`src/rtl/xosera_bus_ctrl_pkg.sv`:
```
// Shared bus-interface constants and the bus cycle sequencer state type.
package xv;

  // Level of the 68k chip select when this device is selected
  localparam logic CS_ENABLED     = 1'b0;
  // Level of read/not-write for a read cycle
  localparam logic RnW_READ       = 1'b1;
  // DTACK pin levels (open-collector style, low acknowledges)
  localparam logic DTACK_ASSERTED = 1'b0;
  localparam logic DTACK_RELEASED = 1'b1;

  typedef enum logic [2:0] {
    IDLE,
    SETTLE,
    STROBE,
    RD_WAIT,
    ACK,
    RELEASE
  } bus_state_t;

endpackage

```
`src/rtl/xosera_bus_ctrl_sync.sv`:
```
// Multi-flop synchronizer for a bundle of asynchronous inputs.
// All bits of one bundle share the same depth so they stay mutually aligned.
module xosera_sync #(
  parameter int               WIDTH     = 1,
  parameter int               DEPTH     = 2,
  parameter logic [WIDTH-1:0] RESET_VAL = '0
) (
  input  logic             clk,
  input  logic             i_rst,
  input  logic [WIDTH-1:0] i_d,
  output logic [WIDTH-1:0] o_q
);

  logic [DEPTH-1:0][WIDTH-1:0] r_chain;

  // Shift the raw input through DEPTH flops; reset presets every stage
  always_ff @(posedge clk or posedge i_rst) begin
    if (i_rst) begin
      r_chain <= {DEPTH{RESET_VAL}};
    end else begin
      r_chain <= {r_chain[DEPTH-2:0], i_d};
    end
  end

  assign o_q = r_chain[DEPTH-1];

endmodule

```
`src/rtl/xosera_bus_ctrl.sv`:
```
// 68k bus cycle sequencer: synchronizes the bus pins, qualifies each
// chip-select cycle, issues one register strobe per cycle, returns read data
// (or a timeout byte) and drives DTACK until the master drops chip select.
module xosera_bus_ctrl
  import xv::*;
#(
  parameter int         SYNC_STAGES  = 2,
  parameter int         RD_TIMEOUT   = 15,
  parameter logic [7:0] TIMEOUT_DATA = 8'hFF
) (
  input  logic       clk,
  input  logic       reset_i,
  input  logic       bus_cs_n_i,
  input  logic       bus_rd_nwr_i,
  input  logic       bus_bytesel_i,
  input  logic [3:0] bus_reg_num_i,
  input  logic [7:0] bus_data_i,
  output logic [7:0] bus_data_o,
  output logic       bus_dtack_o,
  output logic       reg_wr_o,
  output logic       reg_rd_o,
  output logic [3:0] reg_num_o,
  output logic       reg_bytesel_o,
  output logic [7:0] reg_data_o,
  input  logic [7:0] reg_rd_data_i,
  input  logic       reg_rd_valid_i,
  output logic       timeout_o
);

  localparam int             CW      = $clog2(RD_TIMEOUT + 1);
  // Last counter value before the read is declared timed out
  localparam logic [CW-1:0]  TO_LAST = CW'(RD_TIMEOUT - 1);

  logic [2:0]  w_ctrl_s;
  logic [11:0] w_bus_s;
  logic        w_cs_s;
  logic        w_rnw_s;
  logic        w_bsel_s;
  logic [3:0]  w_num_s;
  logic [7:0]  w_data_s;

  // Control pins: chip select idles high (deselected), others idle low
  xosera_sync #(
    .WIDTH    (3),
    .DEPTH    (SYNC_STAGES),
    .RESET_VAL(3'b100)
  ) u_sync_ctrl (
    .clk  (clk),
    .i_rst(reset_i),
    .i_d  ({bus_cs_n_i, bus_rd_nwr_i, bus_bytesel_i}),
    .o_q  (w_ctrl_s)
  );

  // Register number and write data, same depth as control so they line up
  xosera_sync #(
    .WIDTH    (12),
    .DEPTH    (SYNC_STAGES),
    .RESET_VAL(12'h000)
  ) u_sync_bus (
    .clk  (clk),
    .i_rst(reset_i),
    .i_d  ({bus_reg_num_i, bus_data_i}),
    .o_q  (w_bus_s)
  );

  assign {w_cs_s, w_rnw_s, w_bsel_s} = w_ctrl_s;
  assign {w_num_s, w_data_s}         = w_bus_s;

  bus_state_t    r_state;
  logic [CW-1:0] r_cnt;
  logic          r_rnw;
  logic          r_dtack;
  logic [7:0]    r_rd_data;
  logic          r_wr;
  logic          r_rd;
  logic          r_timeout;
  logic [3:0]    r_num;
  logic          r_bsel;
  logic [7:0]    r_wdata;

  // Bus cycle sequencer with registered strobes, DTACK and read data
  always_ff @(posedge clk or posedge reset_i) begin
    if (reset_i) begin
      r_state   <= IDLE;
      r_cnt     <= '0;
      r_rnw     <= 1'b0;
      r_dtack   <= DTACK_RELEASED;
      r_rd_data <= 8'h00;
      r_wr      <= 1'b0;
      r_rd      <= 1'b0;
      r_timeout <= 1'b0;
      r_num     <= 4'h0;
      r_bsel    <= 1'b0;
      r_wdata   <= 8'h00;
    end else begin
      // Strobes and timeout are single-cycle pulses by default
      r_wr      <= 1'b0;
      r_rd      <= 1'b0;
      r_timeout <= 1'b0;
      case (r_state)
        IDLE: begin
          if (w_cs_s == CS_ENABLED) begin
            r_state <= SETTLE;
          end
        end
        SETTLE: begin
          // A select that vanished after one cycle is a glitch, not a cycle
          if (w_cs_s != CS_ENABLED) begin
            r_state <= IDLE;
          end else begin
            r_num   <= w_num_s;
            r_bsel  <= w_bsel_s;
            r_wdata <= w_data_s;
            r_rnw   <= w_rnw_s;
            if (w_rnw_s == RnW_READ) begin
              r_rd <= 1'b1;
            end else begin
              r_wr <= 1'b1;
            end
            r_state <= STROBE;
          end
        end
        STROBE: begin
          r_cnt <= '0;
          if (r_rnw != RnW_READ) begin
            r_dtack <= DTACK_ASSERTED;
            r_state <= ACK;
          end else if (reg_rd_valid_i) begin
            r_rd_data <= reg_rd_data_i;
            r_dtack   <= DTACK_ASSERTED;
            r_state   <= ACK;
          end else begin
            r_state <= RD_WAIT;
          end
        end
        RD_WAIT: begin
          // Master abort wins over everything; valid wins over timeout
          if (w_cs_s != CS_ENABLED) begin
            r_state <= IDLE;
          end else if (reg_rd_valid_i) begin
            r_rd_data <= reg_rd_data_i;
            r_dtack   <= DTACK_ASSERTED;
            r_state   <= ACK;
          end else if (r_cnt == TO_LAST) begin
            r_rd_data <= TIMEOUT_DATA;
            r_timeout <= 1'b1;
            r_dtack   <= DTACK_ASSERTED;
            r_state   <= ACK;
          end else begin
            r_cnt <= r_cnt + CW'(1);
          end
        end
        ACK: begin
          r_state <= RELEASE;
        end
        RELEASE: begin
          // Hold DTACK until the master is seen to deselect
          if (w_cs_s != CS_ENABLED) begin
            r_dtack <= DTACK_RELEASED;
            r_state <= IDLE;
          end
        end
        default: begin
          r_state <= IDLE;
        end
      endcase
    end
  end

  assign bus_data_o    = r_rd_data;
  assign bus_dtack_o   = r_dtack;
  assign reg_wr_o      = r_wr;
  assign reg_rd_o      = r_rd;
  assign reg_num_o     = r_num;
  assign reg_bytesel_o = r_bsel;
  assign reg_data_o    = r_wdata;
  assign timeout_o     = r_timeout;

endmodule

```
`config.mk`:
```
export PLATFORM = asap7
export DESIGN_NAME = xosera_bus_ctrl
export DESIGN_NICKNAME = d
export VERILOG_FILES = /design/src/rtl/xosera_bus_ctrl_pkg.sv /design/src/rtl/xosera_bus_ctrl_sync.sv /design/src/rtl/xosera_bus_ctrl.sv
export SDC_FILE = /design/constraint.sdc
export NUM_CORES = 1
export LEC_CHECK = 0
export BUFFER_PORTS_ARGS = -buffer_cell BUFx2_ASAP7_75t_R
export CAP_MARGIN = 10
export CORE_MARGIN = 1.2
export CORE_UTILIZATION = 25
export CORNER = BC
export CTS_BUF_LIST = BUFx8_ASAP7_75t_R BUFx16f_ASAP7_75t_R
export DETAILED_ROUTE_END_ITERATION = 16
export RECOVER_POWER = 25
export SLEW_MARGIN = 5
export SYNTH_ARGS = -nofsm -noshare
export SYNTH_HDL_FRONTEND = slang
export SYNTH_SLANG_ARGS = --single-unit
```
`constraint.sdc`:
```
# times in ps, capacitances in fF
create_clock -name clk -period 470 [get_ports clk]
set_input_delay 141 -clock clk [delete_from_list [all_inputs] [get_ports clk]]
set_output_delay 141 -clock clk [all_outputs]
set_load 3 [all_outputs]
```
**Word level (Yosys, flattened, before mapping)**

Cells that the tools add are included.

- Register bits after elaboration: 63
- Bits of input ports: 26
- Logic and storage cells: 77

- Add/sub/neg operators: 1
- Eq/ne operators: 16
- Multiplexer cells: 36
- Bitwise logic cells: 1
- Reductions and logical operators: 8

Operators with widths:

| cell | count |
|---|---|
| 2-to-1 mux 8 bit | 5 |
| 2-to-1 mux 3 bit | 7 |
| case mux 3 bit (6 select lines) | 1 |
| 2-to-1 mux 1 bit | 16 |
| case mux 8 bit (2 select lines) | 1 |
| 2-to-1 mux 4 bit | 3 |
| != test 2 bit, second input constant | 6 |
| AND reduction 5 bit | 2 |
| case mux 4 bit (2 select lines) | 1 |
| == test 3 x 2 -> 1 bit, second input constant | 2 |
| == test 3 bit, second input constant | 2 |
| != test 3 bit, second input constant | 2 |
| adder 4 x 1 -> 4 bit, second input constant | 1 |
| == test 4 bit, second input constant | 1 |
| != test 4 x 3 -> 1 bit, second input constant | 1 |
| AND reduction 4 bit | 1 |
| == test 3 x 1 -> 1 bit, second input constant | 1 |
| zero test 3 bit | 1 |
| case mux 1 bit (3 select lines) | 1 |
| AND reduction 3 bit | 1 |
| nonzero test 3 bit | 1 |
| 2-to-1 mux 2 bit | 1 |
| != test 2 x 1 -> 1 bit, second input constant | 1 |
| AND reduction 2 bit | 1 |
| other kinds (2) | 2 |

**Logic depth before layout (Yosys ltp)**

- Word-level depth: 5
- Mapped depth: 7
- Gate-level depth less buffers: 4

**Cells and area by module**

A second synthesis with hierarchy kept.

- Cell total of the unflattened synthesis: 258
- Area, all modules: 40.197 µm²

By module, submodules not included:

| module | times used | cells each | area an instance (µm²) |
|---|---|---|---|
| xosera_bus_ctrl | 1 | 179 | 25.311 |
| xosera_sync (u_sync_bus) | 1 | 62 | 11.839 |
| xosera_sync (u_sync_ctrl) | 1 | 17 | 3.047 |

**Worst setup path before layout**

OpenSTA, ideal clock, no wires.

- Kind: input -> register
- Start: input port reg_rd_valid_i
- End: register r_rd_data[0], in the netlist bus_data_o[0]
- Setup time: 14.7 ps
- Arrival: 218.9 ps
- Path slack: 236.4 ps
- Stages on the path: 3
- Buffers on the path: 0
- Cells stage by stage: AND5x2 -> AO211x2 -> OA21x2

- Word-level cells in the longest chain between the ends: 3
- Elaborated cells between the ends (all ways): 6

Ends and longest elaborated chain:

| what | RTL line | source |
|---|---|---|
| start: declaration | xosera_bus_ctrl.sv:26 | `input logic reg_rd_valid_i,` |
| 2-to-1 mux 8 bit | xosera_bus_ctrl.sv:140 | `end else if (reg_rd_valid_i) begin` |
| 2-to-1 mux 8 bit | xosera_bus_ctrl.sv:138 | `if (w_cs_s != CS_ENABLED) begin` |
| case mux 8 bit (2 select lines) | xosera_bus_ctrl.sv:100 | `case (r_state)` |
| end signal: assignment | xosera_bus_ctrl.sv:129 | `r_rd_data <= reg_rd_data_i;` |
| end signal: assignment | xosera_bus_ctrl.sv:141 | `r_rd_data <= reg_rd_data_i;` |
| end: declaration | xosera_bus_ctrl.sv:73 | `logic [7:0] r_rd_data;` |

Parallel ways exist; a longest one is shown, timed or not. The select of a mux whose other input is x is not followed.
A chain may end at the register's enable or synchronous reset.

**Worst setup path after layout**

- Start: register r_dtack, in the netlist bus_dtack_o
- End: output port bus_dtack_o

RTL lines:

| what | RTL line | source |
|---|---|---|
| start: declaration | xosera_bus_ctrl.sv:72 | `logic r_dtack;` |
| start signal: assignment | xosera_bus_ctrl.sv:87 | `r_dtack <= DTACK_RELEASED;` |
| start signal: assignment | xosera_bus_ctrl.sv:126 | `r_dtack <= DTACK_ASSERTED;` |
| start signal: assignment | xosera_bus_ctrl.sv:130 | `r_dtack <= DTACK_ASSERTED;` |
| end: declaration | xosera_bus_ctrl.sv:19 | `output logic bus_dtack_o,` |

No word-level cell between the ends.

==> impl_metrics.csv <==
group,metric,value,unit
outcome,status,"complete, no violations",
timing,final_hold_viol_count,0,
timing,setup_violations,0,
synthesis,synth-main-ff-cell,"DFFASRHQNx1",
detailed_routing,ant_nets,0,
timing,period_needed,255,ps
cts,cts_buffers,9,
floorplanning,io-pin-count,51,
placed_design,post-place-ws,210,ps
detailed_routing,wirelength,674,um
placed_design,io_buffers,50,
synthesis,synth-compound-area-share,0.177,
worst_setup_path,reg2reg_from,"r_state[0]",
flow_run,cap_violations,0,
timing,worst_slew_pin_slew,223,ps
layout,fin_nets,363,
detailed_routing,first_iter_violations,63,
synthesis,syn_area,39.0,um^2
worst_setup_path,crit_type,"flip-flop to primary output",
worst_setup_path,r2r_cells,3,
cts,root_buffer,"BUFx8",
synthesis,synthDistinctLibCells,34,
timing,fin_ws,215,ps
worst_setup_path,crit_fanout,3,
cts,cts.htree.levels,3,
layout,drive_above_1_share,0.378,
worst_hold_path,min_from,"u_sync_bus.r_chain[0]",
placed_design,dp.cells,416,
timing,rsz0062_at_grt,"no",
timing,tns,0,ps
cts,postCtsHoldBufs,0,
worst_hold_path,hold_end,"u_sync_bus.o_q[0]",
cts,clk_latency,40,ps
detailed_routing,avgViaCountPerCell,5.29,
cts,cts_tree,"built",
worst_setup_path,r2r_slack,236,ps
cts,cts.sinks,63,
detailed_routing,vias,2281,
layout,diodes,0,
timing,fin_skew,2.01,ps
synthesis,ys_warn_count,1,
synthesis,synth_comb_area_leader,"compound AO/OA/AOI/OAI gates",
worst_setup_path,cp-start-kind,"flip-flop",
synthesis,synth_fa_ha_area_frac,0.00336,
floorplanning,start_util,0.259,
detailed_routing,firstDrtPassIters,3,
floorplanning,fp.dieH,14.9,um
layout,fin_cells,431,
floorplanning,dieArea,222,um^2
detailed_routing,drc,0,
worst_hold_path,hold_depth,1,
floorplanning,rows,45,
worst_setup_path,timing.rr.end,"reg_data_o[6]",
floorplanning,coreArea,151,um^2
synthesis,synth_seq_area_share,0.612,
synthesis,synth_simple_gate_area_share,0.112,
synthesis,synth_area_per_cell,0.176,um^2
global_route,grt_max_degree,34,
synthesis,ys_ff_latch,63,
placed_design,dp_hpwl,480,um
timing,timing.final.crit_share,0.542,
synthesis,async_flop_share,1.00,
synthesis,synth_cells,222,
global_route,grt_use_total,0.0390,
worst_hold_path,hp-class,"flip-flop to flip-flop",
floorplanning,die_x,14.9,um
power,p_leak,20.3,nW
cts,ctsResizeCount,0,
power,peakVddDrop,2.39,mV
global_route,grt.overflow.total,0,
cts,path_clk_slew,11,ps
power,pwr_density_cell,14600,nW/um^2
placed_design,gp_congestion,0.532,
worst_setup_path,critPathArrivalTime,114,ps
timing,maxSlewViolCount,0,
worst_setup_path,critPathCaptureType,"primary output",
global_route,grt_pass1_vias,2192,
synthesis,synth_xor_area_frac,0,
global_route,grt_pass1_wl,1070,um
detailed_routing,wl_per_cell,1.56,um
timing,maxClockFrequency,3930,MHz
layout,syn_to_final_growth,25.3,%
cts,cts_setup_buffers,0,
cts,cts.path.max_buffers,2,
worst_setup_path,required,329,ps
layout,layout_common_cells,"DFFASRHQNx1 (63), TIEHIx1 (63), INVx1 (50), BUFx2 (50), OA21x2 (23)",
timing,relSlewSlack,0.305,
[synth_stat cells (all sizes together), types with 2 or more instances]
library cell / instances / share of area
DFFASRHQN: 63 / 0.61
INV: 52 / 0.064
OA21: 23 / 0.060
NAND2: 14 / 0.031
OR2: 10 / 0.022
BUF: 9 / 0.031
AO211: 8 / 0.048
AND2: 6 / 0.013
AND4: 5 / 0.013
AO21: 4 / 0.0093
NOR2: 4 / 0.0090
AND3: 3 / 0.0067
AOI21: 3 / 0.0090
OA211: 3 / 0.0090
AO31: 2 / 0.012
OA31: 2 / 0.011
OR4: 2 / 0.0060
[area by class of cell]
class,instances,area (um^2)
inverter,52,2.48
clock inverter,6,0.452
fill,691,102
timing repair buffer,51,3.73
multi-input combinational,97,11.4
sequential,63,23.9
clock buffer,9,1.57
tie,63,2.76
tap,90,2.62
[critical path, stage by stage, from the launching register on]
cell,delay (ps)
DFFASRHQNx1,46
INVx1,10
BUFx2,17
[registers in the layout (all words and copies together), names as in the netlist, 3 cells and up]
signal               count
bus_data_o               8
r_cnt                    4
r_state                  3
reg_data_o               8
reg_num_o                4
u_sync_bus.o_q          12
u_sync_bus.r_chain      12
u_sync_ctrl.o_q          3
u_sync_ctrl.r_chain      3
[power by group]
group / switching (mW) / internal, mW / total [mW]
clock: 0.0804 / 0.0926 / 0.173
sequential: 0.0323 / 0.247 / 0.279
combinational: 0.133 / 0.128 / 0.262
[layer usage]
metal  global-route usage  part of all wire  wire length [um]
M6                      0                 0                 0
M7                      0                 0                 0
M4                 0.0144             0.067                45
M2                 0.0815              0.40               269
M3                 0.0684              0.46               309
M5                 0.0296             0.074                50
[metrics by stage]
step / instance area, um^2 / util / total power, mW / hold WS, ps
floorplan: 41.7 / - / 0.493 / 30.8
global placement: 46.9 / 0.311 / 0.545 / 30.9
detailed placement: 46.9 / 0.311 / 0.548 / 31.1
CTS: 48.9 / 0.324 / 0.723 / 30.3
global route: 48.9 / 0.324 / 0.743 / 31.2
finish: 48.9 / 0.324 / 0.714 / 30.4
[cell families (layout without fill, tap and decap cells)]
family | after synthesis | after routing
other | 1 | 63
buffers and inverters | 61 | 118
adders and majority gates | 1 | 1
DFF | 63 | 63
and+or+nand+nor | 46 | 46
AOI/OAI and AO/OA | 50 | 50
[how the worst max path moves through the flow]
stage                     depth (start not counted)  slack (ps)      startpoint                endpoint
after floorplan                                   1         160         reset_i             bus_dtack_o
final                                             2         215     bus_dtack_o             bus_dtack_o
after global placement                            4         212  reg_rd_valid_i           bus_data_o[7]
after global routing                              3         206         reset_i  u_sync_bus.r_chain[11]
after detailed placement                          4         210  reg_rd_valid_i           bus_data_o[6]
after CTS                                         2         213     bus_dtack_o             bus_dtack_o
Power figures use the tool's default switching activity.
